--- src/rtl/axi_lite_regfile.sv ---
// AXI4-Lite slave register bank: NUM_REGS x DATA_W registers, byte-strobed bus writes,
// independent read path, hardware-side loads. Optional macro AXI_LITE_REGFILE_DECERR_EN.
module axi_lite_regfile #(
  parameter int                ADDR_W    = 12,
  parameter int                DATA_W    = 32,
  parameter int                NUM_REGS  = 16,
  parameter logic [DATA_W-1:0] RESET_VAL = '0
) (
  input  logic                       aclk,
  input  logic                       areset,
  input  logic [ADDR_W-1:0]          awaddr,
  input  logic                       awvalid,
  output logic                       awready,
  input  logic [DATA_W-1:0]          wdata,
  input  logic [DATA_W/8-1:0]        wstrb,
  input  logic                       wvalid,
  output logic                       wready,
  output logic [1:0]                 bresp,
  output logic                       bvalid,
  input  logic                       bready,
  input  logic [ADDR_W-1:0]          araddr,
  input  logic                       arvalid,
  output logic                       arready,
  output logic [DATA_W-1:0]          rdata,
  output logic [1:0]                 rresp,
  output logic                       rvalid,
  input  logic                       rready,
  output logic [NUM_REGS*DATA_W-1:0] reg_q,
  output logic [NUM_REGS-1:0]        wr_pulse,
  input  logic [NUM_REGS-1:0]        hw_we,
  input  logic [NUM_REGS*DATA_W-1:0] hw_wdata
);

  localparam int STRB_W = DATA_W / 8;
  localparam int OFF_W  = $clog2(STRB_W);
  localparam int IDX_W  = ADDR_W - OFF_W;
  localparam logic [IDX_W:0] NUM_REGS_L = (IDX_W+1)'(NUM_REGS);
  localparam logic [1:0] RESP_OKAY = 2'b00;
`ifdef AXI_LITE_REGFILE_DECERR_EN
  localparam logic [1:0] RESP_ERR  = 2'b11;
`else
  localparam logic [1:0] RESP_ERR  = 2'b00;
`endif

  function automatic logic [DATA_W-1:0] merge_strb(input logic [DATA_W-1:0] old_v,
                                                   input logic [DATA_W-1:0] new_v,
                                                   input logic [STRB_W-1:0] strb);
    logic [DATA_W-1:0] res;
    res = old_v;
    for (int b = 0; b < STRB_W; b++) begin
      if (strb[b]) res[b*8 +: 8] = new_v[b*8 +: 8];
    end
    return res;
  endfunction

  logic                 rdy_q;
  logic                 aw_held_q, aw_held_d;
  logic [IDX_W-1:0]     aw_idx_q, aw_idx_d;
  logic                 w_held_q, w_held_d;
  logic [DATA_W-1:0]    w_data_q, w_data_d;
  logic [STRB_W-1:0]    w_strb_q, w_strb_d;
  logic                 bvalid_q, bvalid_d;
  logic [1:0]           bresp_q, bresp_d;
  logic                 rvalid_q, rvalid_d;
  logic [1:0]           rresp_q, rresp_d;
  logic [DATA_W-1:0]    rdata_q, rdata_d;
  logic [NUM_REGS-1:0]  wr_pulse_q, wr_pulse_d;
  logic [DATA_W-1:0]    regs_q [NUM_REGS];
  logic [DATA_W-1:0]    regs_d [NUM_REGS];

  logic                 aw_hs, w_hs, ar_hs, commit;
  logic [IDX_W-1:0]     wr_idx, rd_idx;
  logic [DATA_W-1:0]    wr_data, rd_val;
  logic [STRB_W-1:0]    wr_strb;
  logic                 wr_in_range, rd_in_range;
  logic                 unused_addr_bits;

  // Readies stay low until the first edge after reset release.
  assign awready = rdy_q && !aw_held_q && !bvalid_q;
  assign wready  = rdy_q && !w_held_q && !bvalid_q;
  assign arready = rdy_q && !rvalid_q;

  assign aw_hs  = awvalid && awready;
  assign w_hs   = wvalid && wready;
  assign ar_hs  = arvalid && arready;
  assign commit = (aw_held_q || aw_hs) && (w_held_q || w_hs);

  assign wr_idx  = aw_held_q ? aw_idx_q : awaddr[ADDR_W-1:OFF_W];
  assign wr_data = w_held_q ? w_data_q : wdata;
  assign wr_strb = w_held_q ? w_strb_q : wstrb;
  assign rd_idx  = araddr[ADDR_W-1:OFF_W];
  assign wr_in_range = ({1'b0, wr_idx} < NUM_REGS_L);
  assign rd_in_range = ({1'b0, rd_idx} < NUM_REGS_L);
  assign unused_addr_bits = ^{awaddr[OFF_W-1:0], araddr[OFF_W-1:0]};

  always_comb begin
    rd_val = '0;
    for (int i = 0; i < NUM_REGS; i++) begin
      if (rd_idx == IDX_W'(i)) rd_val = regs_q[i];
    end
  end

  always_comb begin
    aw_held_d  = aw_held_q;
    aw_idx_d   = aw_idx_q;
    w_held_d   = w_held_q;
    w_data_d   = w_data_q;
    w_strb_d   = w_strb_q;
    bvalid_d   = bvalid_q;
    bresp_d    = bresp_q;
    rvalid_d   = rvalid_q;
    rresp_d    = rresp_q;
    rdata_d    = rdata_q;
    wr_pulse_d = '0;
    regs_d     = regs_q;

    if (bvalid_q && bready) bvalid_d = 1'b0;
    if (rvalid_q && rready) rvalid_d = 1'b0;

    if (commit) begin
      aw_held_d = 1'b0;
      w_held_d  = 1'b0;
      bvalid_d  = 1'b1;
      bresp_d   = wr_in_range ? RESP_OKAY : RESP_ERR;
    end else begin
      if (aw_hs) begin
        aw_held_d = 1'b1;
        aw_idx_d  = awaddr[ADDR_W-1:OFF_W];
      end
      if (w_hs) begin
        w_held_d = 1'b1;
        w_data_d = wdata;
        w_strb_d = wstrb;
      end
    end

    // A committing bus write takes priority over a hardware load of the same register.
    for (int i = 0; i < NUM_REGS; i++) begin
      if (commit && wr_in_range && (wr_idx == IDX_W'(i))) begin
        regs_d[i]     = merge_strb(regs_q[i], wr_data, wr_strb);
        wr_pulse_d[i] = 1'b1;
      end else if (hw_we[i]) begin
        regs_d[i] = hw_wdata[i*DATA_W +: DATA_W];
      end
    end

    if (ar_hs) begin
      rvalid_d = 1'b1;
      rdata_d  = rd_val;
      rresp_d  = rd_in_range ? RESP_OKAY : RESP_ERR;
    end
  end

  always_ff @(posedge aclk or posedge areset) begin
    if (areset) begin
      rdy_q      <= 1'b0;
      aw_held_q  <= 1'b0;
      aw_idx_q   <= '0;
      w_held_q   <= 1'b0;
      w_data_q   <= '0;
      w_strb_q   <= '0;
      bvalid_q   <= 1'b0;
      bresp_q    <= RESP_OKAY;
      rvalid_q   <= 1'b0;
      rresp_q    <= RESP_OKAY;
      rdata_q    <= '0;
      wr_pulse_q <= '0;
      for (int i = 0; i < NUM_REGS; i++) regs_q[i] <= RESET_VAL;
    end else begin
      rdy_q      <= 1'b1;
      aw_held_q  <= aw_held_d;
      aw_idx_q   <= aw_idx_d;
      w_held_q   <= w_held_d;
      w_data_q   <= w_data_d;
      w_strb_q   <= w_strb_d;
      bvalid_q   <= bvalid_d;
      bresp_q    <= bresp_d;
      rvalid_q   <= rvalid_d;
      rresp_q    <= rresp_d;
      rdata_q    <= rdata_d;
      wr_pulse_q <= wr_pulse_d;
      for (int i = 0; i < NUM_REGS; i++) regs_q[i] <= regs_d[i];
    end
  end

  assign bvalid   = bvalid_q;
  assign bresp    = bresp_q;
  assign rvalid   = rvalid_q;
  assign rresp    = rresp_q;
  assign rdata    = rdata_q;
  assign wr_pulse = wr_pulse_q;

  for (genvar g = 0; g < NUM_REGS; g++) begin : g_flat
    assign reg_q[g*DATA_W +: DATA_W] = regs_q[g];
  end

endmodule
--- config.mk ---
export PLATFORM = asap7
export DESIGN_NAME = axi_lite_regfile
export DESIGN_NICKNAME = d
export VERILOG_FILES = /design/src/rtl/axi_lite_regfile.sv
export SDC_FILE = /design/constraint.sdc
export NUM_CORES = 1
export LEC_CHECK = 0
export ABC_AREA = 1
export BUFFER_PORTS_ARGS = -buffer_cell BUFx2_ASAP7_75t_R
export CORE_AREA = 1 1 39.3 39.5
export CORNER = BC
export CTS_BUF_LIST = BUFx2_ASAP7_75t_R BUFx4_ASAP7_75t_R BUFx8_ASAP7_75t_R
export DETAILED_ROUTE_END_ITERATION = 7
export DIE_AREA = 0 0 40.3 40.5
export PLACE_DENSITY = 0.69
export SLEW_MARGIN = 15
export SYNTH_ARGS = -nofsm -noshare
export SYNTH_HDL_FRONTEND = slang
export SYNTH_SLANG_ARGS = --single-unit
--- constraint.sdc ---
# times in ps, capacitances in fF
create_clock -name aclk -period 1350 [get_ports aclk]
set_input_delay 135 -clock aclk [delete_from_list [all_inputs] [get_ports aclk]]
set_output_delay 135 -clock aclk [all_outputs]
set_load 10 [all_outputs]
==> impl_results.md, run 1 <==
* Cells after Synth at 4698
* Vias at 53854
* First-pass GRT wire length at 34500 microns
* Die W at 40.3 microns
* RSZ-0062 raised after global routing: false
* Root Driver: BUFx8
* Avg Cell Area, Syn at 0.131 sq um
* Worst endpoint required time at 1410 ps
* Peak supply drop at 1.74 mV
* Final Max Tran Viols at 0
* Initial core utilization at 42.0%
* Largest net degree at the start of global routing at 116
* First drt pass iteration count at 4
* M4 Wirelength at 5340 microns
* Post-synth top area share at 37.6%
* Final hold vios at 0
* Total grt overflow at 0
* Nets at 6871
* Final setup fails at 0
* Crit path DAT at 604 ps
* Synth Flop Type: DFFASRHQNx1
* DRC Markers at 0
* WL final at 26500 microns
* Startpoint Class: flop
* Leakage power at 376 nW
* Post-CTS setup buffers at 0
* Most common cell in the netlist: NAND2x1
* WS Path Type: flop to flop
* Max Root-Sink Buffers at 3
* H-tree Lvls at 3
* Tot GR Track Use at 18.8%
* Worst Max-Slew Pin Slew at 259 ps
* Slew headroom at 19.0%
* Status: finished clean
* Synth top area cells: DFFASRHQNx1 (38%), AOI21x1 (11%), OA21x2 (9.9%)
* HPWL Detailed at 20200 microns
* Fin crit period at 544 ps
* Setup ws final at 806 ps
* Top-Level Pins at 1164
* Post-synthesis register bit count at 611
* Fraction of registers with async set or reset after synthesis at 100%
* F_max at 1.84 GHz
* Core Box Area at 1470 sq um
* RePlAce Congestion at 0.633
* Power per Cell Area at 3220 nW/um^2
* CTS sink count at 611
* Switching part of the total at 45.4%
* DRT iter0 DRCs at 1218
* Clock-pin slew on the worst setup and hold paths at 11 ps
* Vias per Instance at 8.05
* DIE HEIGHT at 40.5 microns
* P_sw at 1.07 mW
* Antenna diode count at 0
* Combinational share of power at 41.9%
* Reg power frac at 31.1%
* Worst hold path type: flop to flop
* Setup crit end kind: flop
* Vias in the first global route at 44087
* Sequential area share after synthesis at 37.6%
* P&R area growth vs syn at 18.7%
* # rows at 142
* Synthesis warning total at 1
* PostCTS Resize Cnt at 0
* Worst skew pair latency at 79 ps
* Num CTS Buffers at 79
* Post-synth top cells: NAND2x1 (677), INVx1 (647), DFFASRHQNx1 (611), OA21x2 (600), AOI21x1 (595)
* Place WS at 782 ps
* Yosys top cell by area: DFFASRHQNx1
* Clock power share at 27.0%
* Hold Buf Count CTS at 0
* WL M2 at 8450 microns
* Post-route ant nets at 0
* WL/cell at 3.95 microns
* Area of the mapped netlist at 616 sq um
* PortBufs at 1155
* Cell internal pwr at 1.29 mW
* Share of cells above drive strength 1 at 35.0%
* Max Cap Violations at 0
* Synth cell types at 37
* CTS tree: done
* Die area at 1630 sq um
* M3 wire len at 11200 microns
* Setup TNS at 0 ps
* Fin crit share at 40.3%
* CP max FO at 37
* Post-Route Skew at 6.87 ps
-- routing by layer --
metal	global-route usage [%]	share of wire, %
M2	41.9	32
M6	0.0533	0.049
M3	33.1	42
M4	12.2	20
M5	6.14	5.4
M7	0.218	0.14
-- worst paths after layout --
path / startpoint / endpoint / slack, ps / depth (start not counted)
setup reg to reg: w_held_q / reg_q[313] / 806 / 13
max in group asynchronous: areset / reg_q[500] / 992 / 5
setup / recovery: w_held_q / reg_q[313] / 806 / 13
hold reg to reg: rdata[12] / rdata[12] / 40 / 1
hold / removal: rdata[12] / rdata[12] / 40 / 1
min in group asynchronous: areset / reg_q[102] / 90 / 2
-- flip-flops by register name, summed over array words and instances, names as in the netlist --
| signal | cells |
|---|---|
| bvalid | 1 |
| aw_idx_q | 10 |
| rvalid | 1 |
| wr_pulse | 16 |
| w_held_q | 1 |
| rdy_q | 1 |
| rdata | 32 |
| aw_held_q | 1 |
| w_strb_q | 4 |
| reg_q | 512 |
| w_data_q | 32 |
-- power by group through the flow --
stage | Clock (mW) | Sequential [mW] | Combinational (mW)
2_1_floorplan | 0 | 0.768 | 0.711
4_1_cts | 0.631 | 0.733 | 0.972
3_3_place_gp | 0 | 0.743 | 0.966
5_1_grt | 0.655 | 0.736 | 1.00
3_5_place_dp | 0 | 0.744 | 0.970
6_report | 0.637 | 0.733 | 0.987
-- placed cells by master (no fill, tap or decap), drive strengths merged, types with 4 or more instances in the layout --
cell,synthesis,layout
INV,665,682
AO21,182,182
TIELO,1,4
OA211,11,11
AND3,40,40
AOI221,41,41
NAND3,29,29
BUF,308,1313
NOR2,698,698
NAND2,784,784
DFFASRHQN,611,611
AO22,10,10
AND2,17,17
OAI22,5,5
OAI21,63,63
AOI21,595,595
TIEHI,1,612
OA21,600,600
AOI22,23,23
-- worst max-delay path, cell delays in order (launching register included) --
cell         delay [ps]
DFFASRHQNx1         103
AND3x4               50
AND2x4               17
INVx2                 7
AND2x4               16
AOI211x1             24
NAND2x2              28
NOR2x2               23
NAND2x2              51
BUFx3                49
NAND2x2              31
NAND2x2              50
NOR2x1               19
AOI21x1              12
-- through the flow --
stage                     std cells  util (%)  power [mW]  hold WS, ps  area (sq um)
final                          6692      49.9        2.36         40.4           731
after global routing           6692      49.9        2.40         41.2           731
after CTS                      6690      49.8        2.34         40.0           731
after detailed placement       6549      48.4        1.71         39.6           710
after global placement         6549      48.4        1.71         39.7           710
after floorplan                5312         -        1.48         37.9           643
-- layout make-up --
cell class / count / area [sq um]
fillers: 7952 / 735
tie cells: 616 / 26.9
inverters: 665 / 29.7
multi-input cells: 3112 / 324
well taps: 356 / 10.4
repair buffers: 1191 / 88.0
clock buffers: 122 / 18.7
flip-flops and latches: 611 / 232
clock inverters: 19 / 1.97
-- cells by family after synthesis --
group	Yosys count	share of synthesized area [%]
AO/OA/AOI/OAI	1536	27.6
buffers and inverters	973	9.82
flip-flops	611	37.6
other	2	0.0142
AND/OR/NAND/NOR	1576	25.0
(Power assumes the default switching activity.)
==> inputs of run 2 (changes only) <==
Settings changed: ABC_AREA 1 to 0, CORE_AREA 1 1 39.3 39.5 to 1 1 38.6 38.8, DIE_AREA 0 0 40.3 40.5 to 0 0 39.6 39.8, PLACE_DENSITY 0.69 to unset.
Clock period 1350 ps to 447 ps, I/O delays scaled along.
==> impl_results.md, run 2 <==
* Synth Flop Type: DFFASRHQNx1
* Final Max Tran Viols at 0 (unchanged)
* Power per Cell Area at 10600 nW/um^2 (+230%)
* P&R area growth vs syn at 46.2%
* Fin crit period at 419 ps (-125 ps)
* Sequential area share after synthesis at 49.3% (+12 points)
* Root Driver: BUFx8
* Die W at 39.6 microns (-1.7%)
* Cells along the critical path: INVx1 > AND5x1 > OA211x2 > AND3x1 > AND2x2 > NOR2x1 > BUFx3 > AO222x2 > BUFx2
* Post-synthesis register bit count at 611 (unchanged)
* HPWL Detailed at 22000 microns (+8.8%)
* Core Box Area at 1410 sq um (-3.9%)
* DRC Markers at 0 (unchanged)
* Max Cap Violations at 0 (unchanged)
* WS Path Type: flop to flop
* Cell internal pwr at 4.00 mW (+210%)
* H-tree Lvls at 3 (unchanged)
* Top-Level Pins at 1164 (unchanged)
* Synth top area cells: DFFASRHQNx1 (49%), AO222x2 (19%), INVx1 (5.6%)
* Combinational share of power at 44.7% (+2.8 points)
* Status: finished clean
* Worst path buffer plus inverter count at 3 (+1)
* CTS sink count at 611 (unchanged)
* Synth cell types at 37 (unchanged)
* RePlAce Congestion at 0.656 (+3.6%)
* Worst skew pair latency at 78 ps (about the same)
* Setup crit end kind: flop
* Share of cells above drive strength 1 at 59.3% (+24 points)
* DIE HEIGHT at 39.8 microns (-1.7%)
* Initial core utilization at 33.4% (-8.7 points)
* Post-route ant nets at 0 (unchanged)
* Die area at 1580 sq um (-3.4%)
* DRT iter0 DRCs at 2121 (+74%)
* Num CTS Buffers at 76 (-3.8%)
* Tot GR Track Use at 20.6% (+1.8 points)
* Clock power share at 25.3% (-1.7 points)
* Clock-pin slew on the worst setup and hold paths at 12 ps (about the same)
* Post-CTS setup buffers at 0 (unchanged)
* Post-synth top area share at 49.3% (+12 points)
* Total grt overflow at 0 (unchanged)
* WL final at 28600 microns (+8.2%)
* Crit path DAT at 491 ps (-113 ps)
* Worst Max-Slew Pin Slew at 288 ps (+29.3 ps)
* Switching part of the total at 44.8% (-0.62 points)
* Nets at 6376 (-7.2%)
* Antenna diode count at 0 (unchanged)
* Yosys top cell by area: DFFASRHQNx1
* Final setup fails at 0 (unchanged)
* Slew headroom at 9.85% (-9.2 points)
* PostCTS Resize Cnt at 0 (unchanged)
* Fin crit share at 93.7% (+53 points)
* CP max stage delay at 68 ps (-35 ps)
* P_sw at 3.25 mW (+200%)
* # rows at 139 (-2.1%)
* WL/cell at 4.62 microns (+17%)
* Worst hold path type: input pin to flop
* Max Root-Sink Buffers at 3 (unchanged)
* Peak supply drop at 5.28 mV (+200%)
* Vias per Instance at 8.78 (+9.1%)
* CTS tree: done
* Synthesis warning total at 1 (unchanged)
* F_max at 2.39 GHz (+30%)
* Largest net degree at the start of global routing at 100 (-14%)
* First-pass GRT wire length at 36000 microns (+4.4%)
* CP delay by family, top: simple AND/OR/NAND/NOR gates
* Final hold vios at 0 (unchanged)
* Startpoint Class: flop
* Most common cell in the netlist: DFFASRHQNx1
* CP max FO at 24 (-35%)
* Worst endpoint required time at 519 ps (-892 ps)
* Reg power frac at 30.1% (-1.0 points)
* Most common cell after layout, fill and taps aside: BUFx2
* Vias at 54345 (+0.91%)
* Most frequent cells in the layout: BUFx2 (2371), TIEHIx1 (612), DFFASRHQNx1 (611), INVx1 (597), AO222x2 (512)
* Post-Route Skew at 8.54 ps (+1.66 ps)
* Post-synth top cells: DFFASRHQNx1 (611), INVx1 (598), AO222x2 (512), BUFx2 (246), OA21x2 (169)
* Cells after Synth at 2909 (-38%)
* Leakage power at 318 nW (-15%)
* Vias in the first global route at 43481 (-1.4%)
* Area of the mapped netlist at 470 sq um (-24%)
* Avg Cell Area, Syn at 0.161 sq um (+23%)
* Setup TNS at 0 ps (unchanged)
* Fraction of registers with async set or reset after synthesis at 100% (unchanged)
* RSZ-0062 raised after global routing: false
* Hold slack at 7.97 ps (-32.4 ps)
* Crit-path slowest cell: NOR2x1
* PortBufs at 1155 (unchanged)
* First drt pass iteration count at 5 (+1)
* Max reg flops at 512 (unchanged)
* Hold Buf Count CTS at 1001 (+1001)
[run 2: power by group through the flow]
stage | combinational, mW | clock (mW) | sequential (mW)
after floorplan | 1.95 | 0 | 2.17
after global placement | 2.90 | 0 | 2.21
after detailed placement | 2.91 | 0 | 2.21
after CTS | 3.14 | 1.81 | 2.18
after global routing | 3.28 | 1.88 | 2.19
final | 3.24 | 1.83 | 2.18
[run 2: path summary, 6_finish.rpt]
check,cells after the start,from,slack (ps),end
max,9,aw_held_q,28,reg_q[217]
min,5,rready,8,rvalid
max reg2reg,9,aw_held_q,28,reg_q[217]
min reg2reg,1,rdata[20],39,rdata[20]
max in group asynchronous,5,areset,223,reg_q[243]
min in group asynchronous,4,areset,16,reg_q[30]
[run 2: tightest hold or removal path, stage by stage]
cell	delay [ps]
BUFx2	10
BUFx2	12
BUFx2	13
OAI21x1	6
BUFx2	13
[run 2: cell families after synthesis]
logic type,Yosys count,synth area share [%]
and+or+nand+nor,297,5.66
buffers and inverters,872,9.99
other,2,0.0186
DFF,611,49.3
AOI/OAI and AO/OA,1127,35.0
[run 2: metrics by stage]
stage / setup WS, ps / utilization [%] / instance area, sq um / power (mW) / std cells
3_3_place_gp: 58.8 / 41.2 / 581 / 5.11 / 4862
4_1_cts: 42.9 / 47.8 / 673 / 7.13 / 6001
5_1_grt: 29.8 / 48.8 / 687 / 7.35 / 6189
3_5_place_dp: 56.5 / 41.2 / 581 / 5.11 / 4862
6_report: 28.1 / 48.8 / 687 / 7.26 / 6189
2_1_floorplan: 13.8 / - / 497 / 4.12 / 3523
[run 2: layout make-up]
cell class	instances	area [sq um]
Sequential cell	611	232
Fill cell	7121	722
Inverter	599	26.4
Clock inverter	23	1.91
Multi-Input combinational cell	1424	191
Tap cell	348	10.1
Timing Repair Buffer	2453	181
Tie cell	616	26.9
Clock buffer	115	17.4
[run 2: per-layer routing]
layer / share of wire (%) / routed length, microns / global-route usage [%] / vias up
M4: 21 / 6010 / 13.9 / 1162
M7: 0 / 0 / 0 / -
M2: 29 / 8310 / 42.6 / 29332
M1: - / - / - / 16361
M5: 6.1 / 1740 / 7.30 / 34
M3: 44 / 12500 / 38.4 / 7450
M6: 0.15 / 44 / 0.143 / 6
==> inputs of run 3 (changes only) <==
Settings changed: REMOVE_ABC_BUFFERS set to 1.
==> impl_results.md, run 3 (synthesized netlist as in run 2, its figures left out) <==
* Share of cells above drive strength 1 at 58.7% (-0.59 points)
* Fin crit share at 85.3% (-8.4 points)
* First drt pass iteration count at 5 (unchanged)
* DRT iter0 DRCs at 2068 (-2.5%)
* # rows at 139 (unchanged)
* Setup crit end kind: flop
* Total grt overflow at 0 (unchanged)
* Startpoint Class: flop
* Clock-pin slew on the worst setup and hold paths at 12 ps (about the same)
* M4 Wirelength at 5510 microns (-8.3%)
* Post-route ant nets at 0 (unchanged)
* Max Root-Sink Buffers at 3 (unchanged)
* Leakage power at 317 nW (-0.43%)
* Worst skew pair latency at 76 ps (-2 ps)
* Worst hold path type: input pin to flop
* WL/cell at 4.36 microns (-5.7%)
* WL final at 26600 microns (-7.1%)
* Slack of the worst reg-to-reg path at 66 ps (+38 ps)
* Die W at 39.6 microns (unchanged)
* Fill cell count at 6996 (-1.8%)
* RR Startpoint: aw_held_q
* DRC Markers at 0 (unchanged)
* Vias in the first global route at 44194 (+1.6%)
* Hold depth at 3 (-2)
* Critical R2R Capture: reg_q[266]
* Root Driver: BUFx8
* Top-Level Pins at 1164 (unchanged)
* Peak supply drop at 6.25 mV (+18%)
* Most frequent cells in the layout: BUFx2 (2285), TIEHIx1 (612), DFFASRHQNx1 (611), INVx1 (597), AO222x2 (512)
* F_max at 2.62 GHz (+9.9%)
* M3 wire len at 11600 microns (-7.4%)
* Initial core utilization at 33.4% (unchanged)
* Final Max Tran Viols at 0 (unchanged)
* HP Start: hw_wdata[118]
* Vias at 53551 (-1.5%)
* Worst Max-Slew Pin Slew at 273 ps (-15.7 ps)
* Largest net degree at the start of global routing at 74 (-26%)
* Reg2Reg Depth at 9 (unchanged)
* Die area at 1580 sq um (unchanged)
* RePlAce Congestion at 0.666 (+1.5%)
* First-pass GRT wire length at 34400 microns (-4.5%)
* Fin crit period at 381 ps (-37.7 ps)
* Antenna diode count at 0 (unchanged)
* Core Box Area at 1410 sq um (unchanged)
* Hold endpoint: reg_q[118]
* Num CTS Buffers at 77 (+1.3%)
* Placed cell area at 580 sq um (-0.17%)
* WS Path Type: flop to flop
* Most common cell after layout, fill and taps aside: BUFx2
* Max Cap Violations at 0 (unchanged)
* Tot GR Track Use at 19.2% (-1.4 points)
* Pwr Total at 7.04 mW (-3.0%)
* Power per Cell Area at 10300 nW/um^2 (-2.3%)
* H-tree Lvls at 3 (unchanged)
* Nets at 6290 (-1.3%)
* PortBufs at 1155 (unchanged)
* Post-Route Skew at 7.51 ps (-1.02 ps)
* Final hold vios at 0 (unchanged)
* Max reg flops at 512 (unchanged)
* WL M2 at 8000 microns (-3.7%)
* Crit path DAT at 449 ps (-42 ps)
* HPWL Detailed at 19900 microns (-9.7%)
* Slew headroom at 14.7% (+4.9 points)
* Design area at 682 sq um (-0.75%)
* P&R area growth vs syn at 45.1%
* CP max FO at 21 (-13%)
* RSZ-0062 raised after global routing: false
* Worst endpoint required time at 514 ps (-4 ps)
* DIE HEIGHT at 39.8 microns (unchanged)
* CTS tree: done
* Vias per Instance at 8.78 (about the same)
* Final setup fails at 0 (unchanged)
* Status: finished clean
* CTS sink count at 611 (unchanged)
## run 3: stage by stage
stage               setup TNS [ps]  util [%]  hold slack, ps  instances  setup WS, ps
floorplan                  -502114         -            36.9       3250          -776
global placement                 0      41.2            38.2       4851          63.0
detailed placement               0      41.2            38.4       4851          57.9
CTS                              0      47.8           -17.0       5986          76.2
global route                     0      48.4          0.0930       6100          57.2
finish                           0      48.4            5.32       6100          65.8
## run 3: worst max-delay path: stages, from the launching register on
cell	delay, ps
DFFASRHQNx1	50
INVx1	13
BUFx3	23
AO31x2	27
OA211x2	27
AND3x1	25
AND2x2	40
NOR2x1	56
BUFx6f	32
AO222x2	43
## run 3: cell type report
class,instances,area (sq um),area share [%]
tap,348,10.1,1.49
clock buffer,122,19.6,2.88
tie,616,26.9,3.95
multi-input combinational,1424,191,28.0
timing repair buffer,2366,175,25.6
inverter,599,26.2,3.85
clock inverter,14,1.08,0.158
sequential,611,232,34.0
## run 3: how the worst max path moves through the flow
stage,startpoint,end,slack [ps],cells past startpoint
after floorplan,areset,aw_held_q,-776,1
after global placement,araddr[3],rdata[13],63,9
after detailed placement,araddr[3],rdata[13],58,9
after CTS,aw_held_q,reg_q[212],76,10
after global routing,aw_held_q,reg_q[266],57,9
final,aw_held_q,reg_q[266],66,9
## run 3: timing repair
action	4_1_cts	5_1_grt
hold buffers	999	114
setup buffers	0	0
gates resized for setup	0	0
hold endpoints to repair	579	77
## run 3: report_power, final
| group | switching (mW) | leakage, nW | internal, mW |
|---|---|---|---|
| combinational | 1.96 | 229 | 0.957 |
| clock | 0.840 | 17.5 | 1.12 |
| sequential | 0.189 | 70.9 | 1.97 |
## run 3: layer usage
metal / up-vias / GRT usage (%) / part of all wire [%]
M7: - / 0.0212 / 0.015
M2: 28800 / 41.4 / 30
M5: 44 / 6.03 / 5.3
M6: 8 / 0.333 / 0.29
M1: 16186 / - / -
M3: 7422 / 35.8 / 44
M4: 1091 / 11.8 / 21
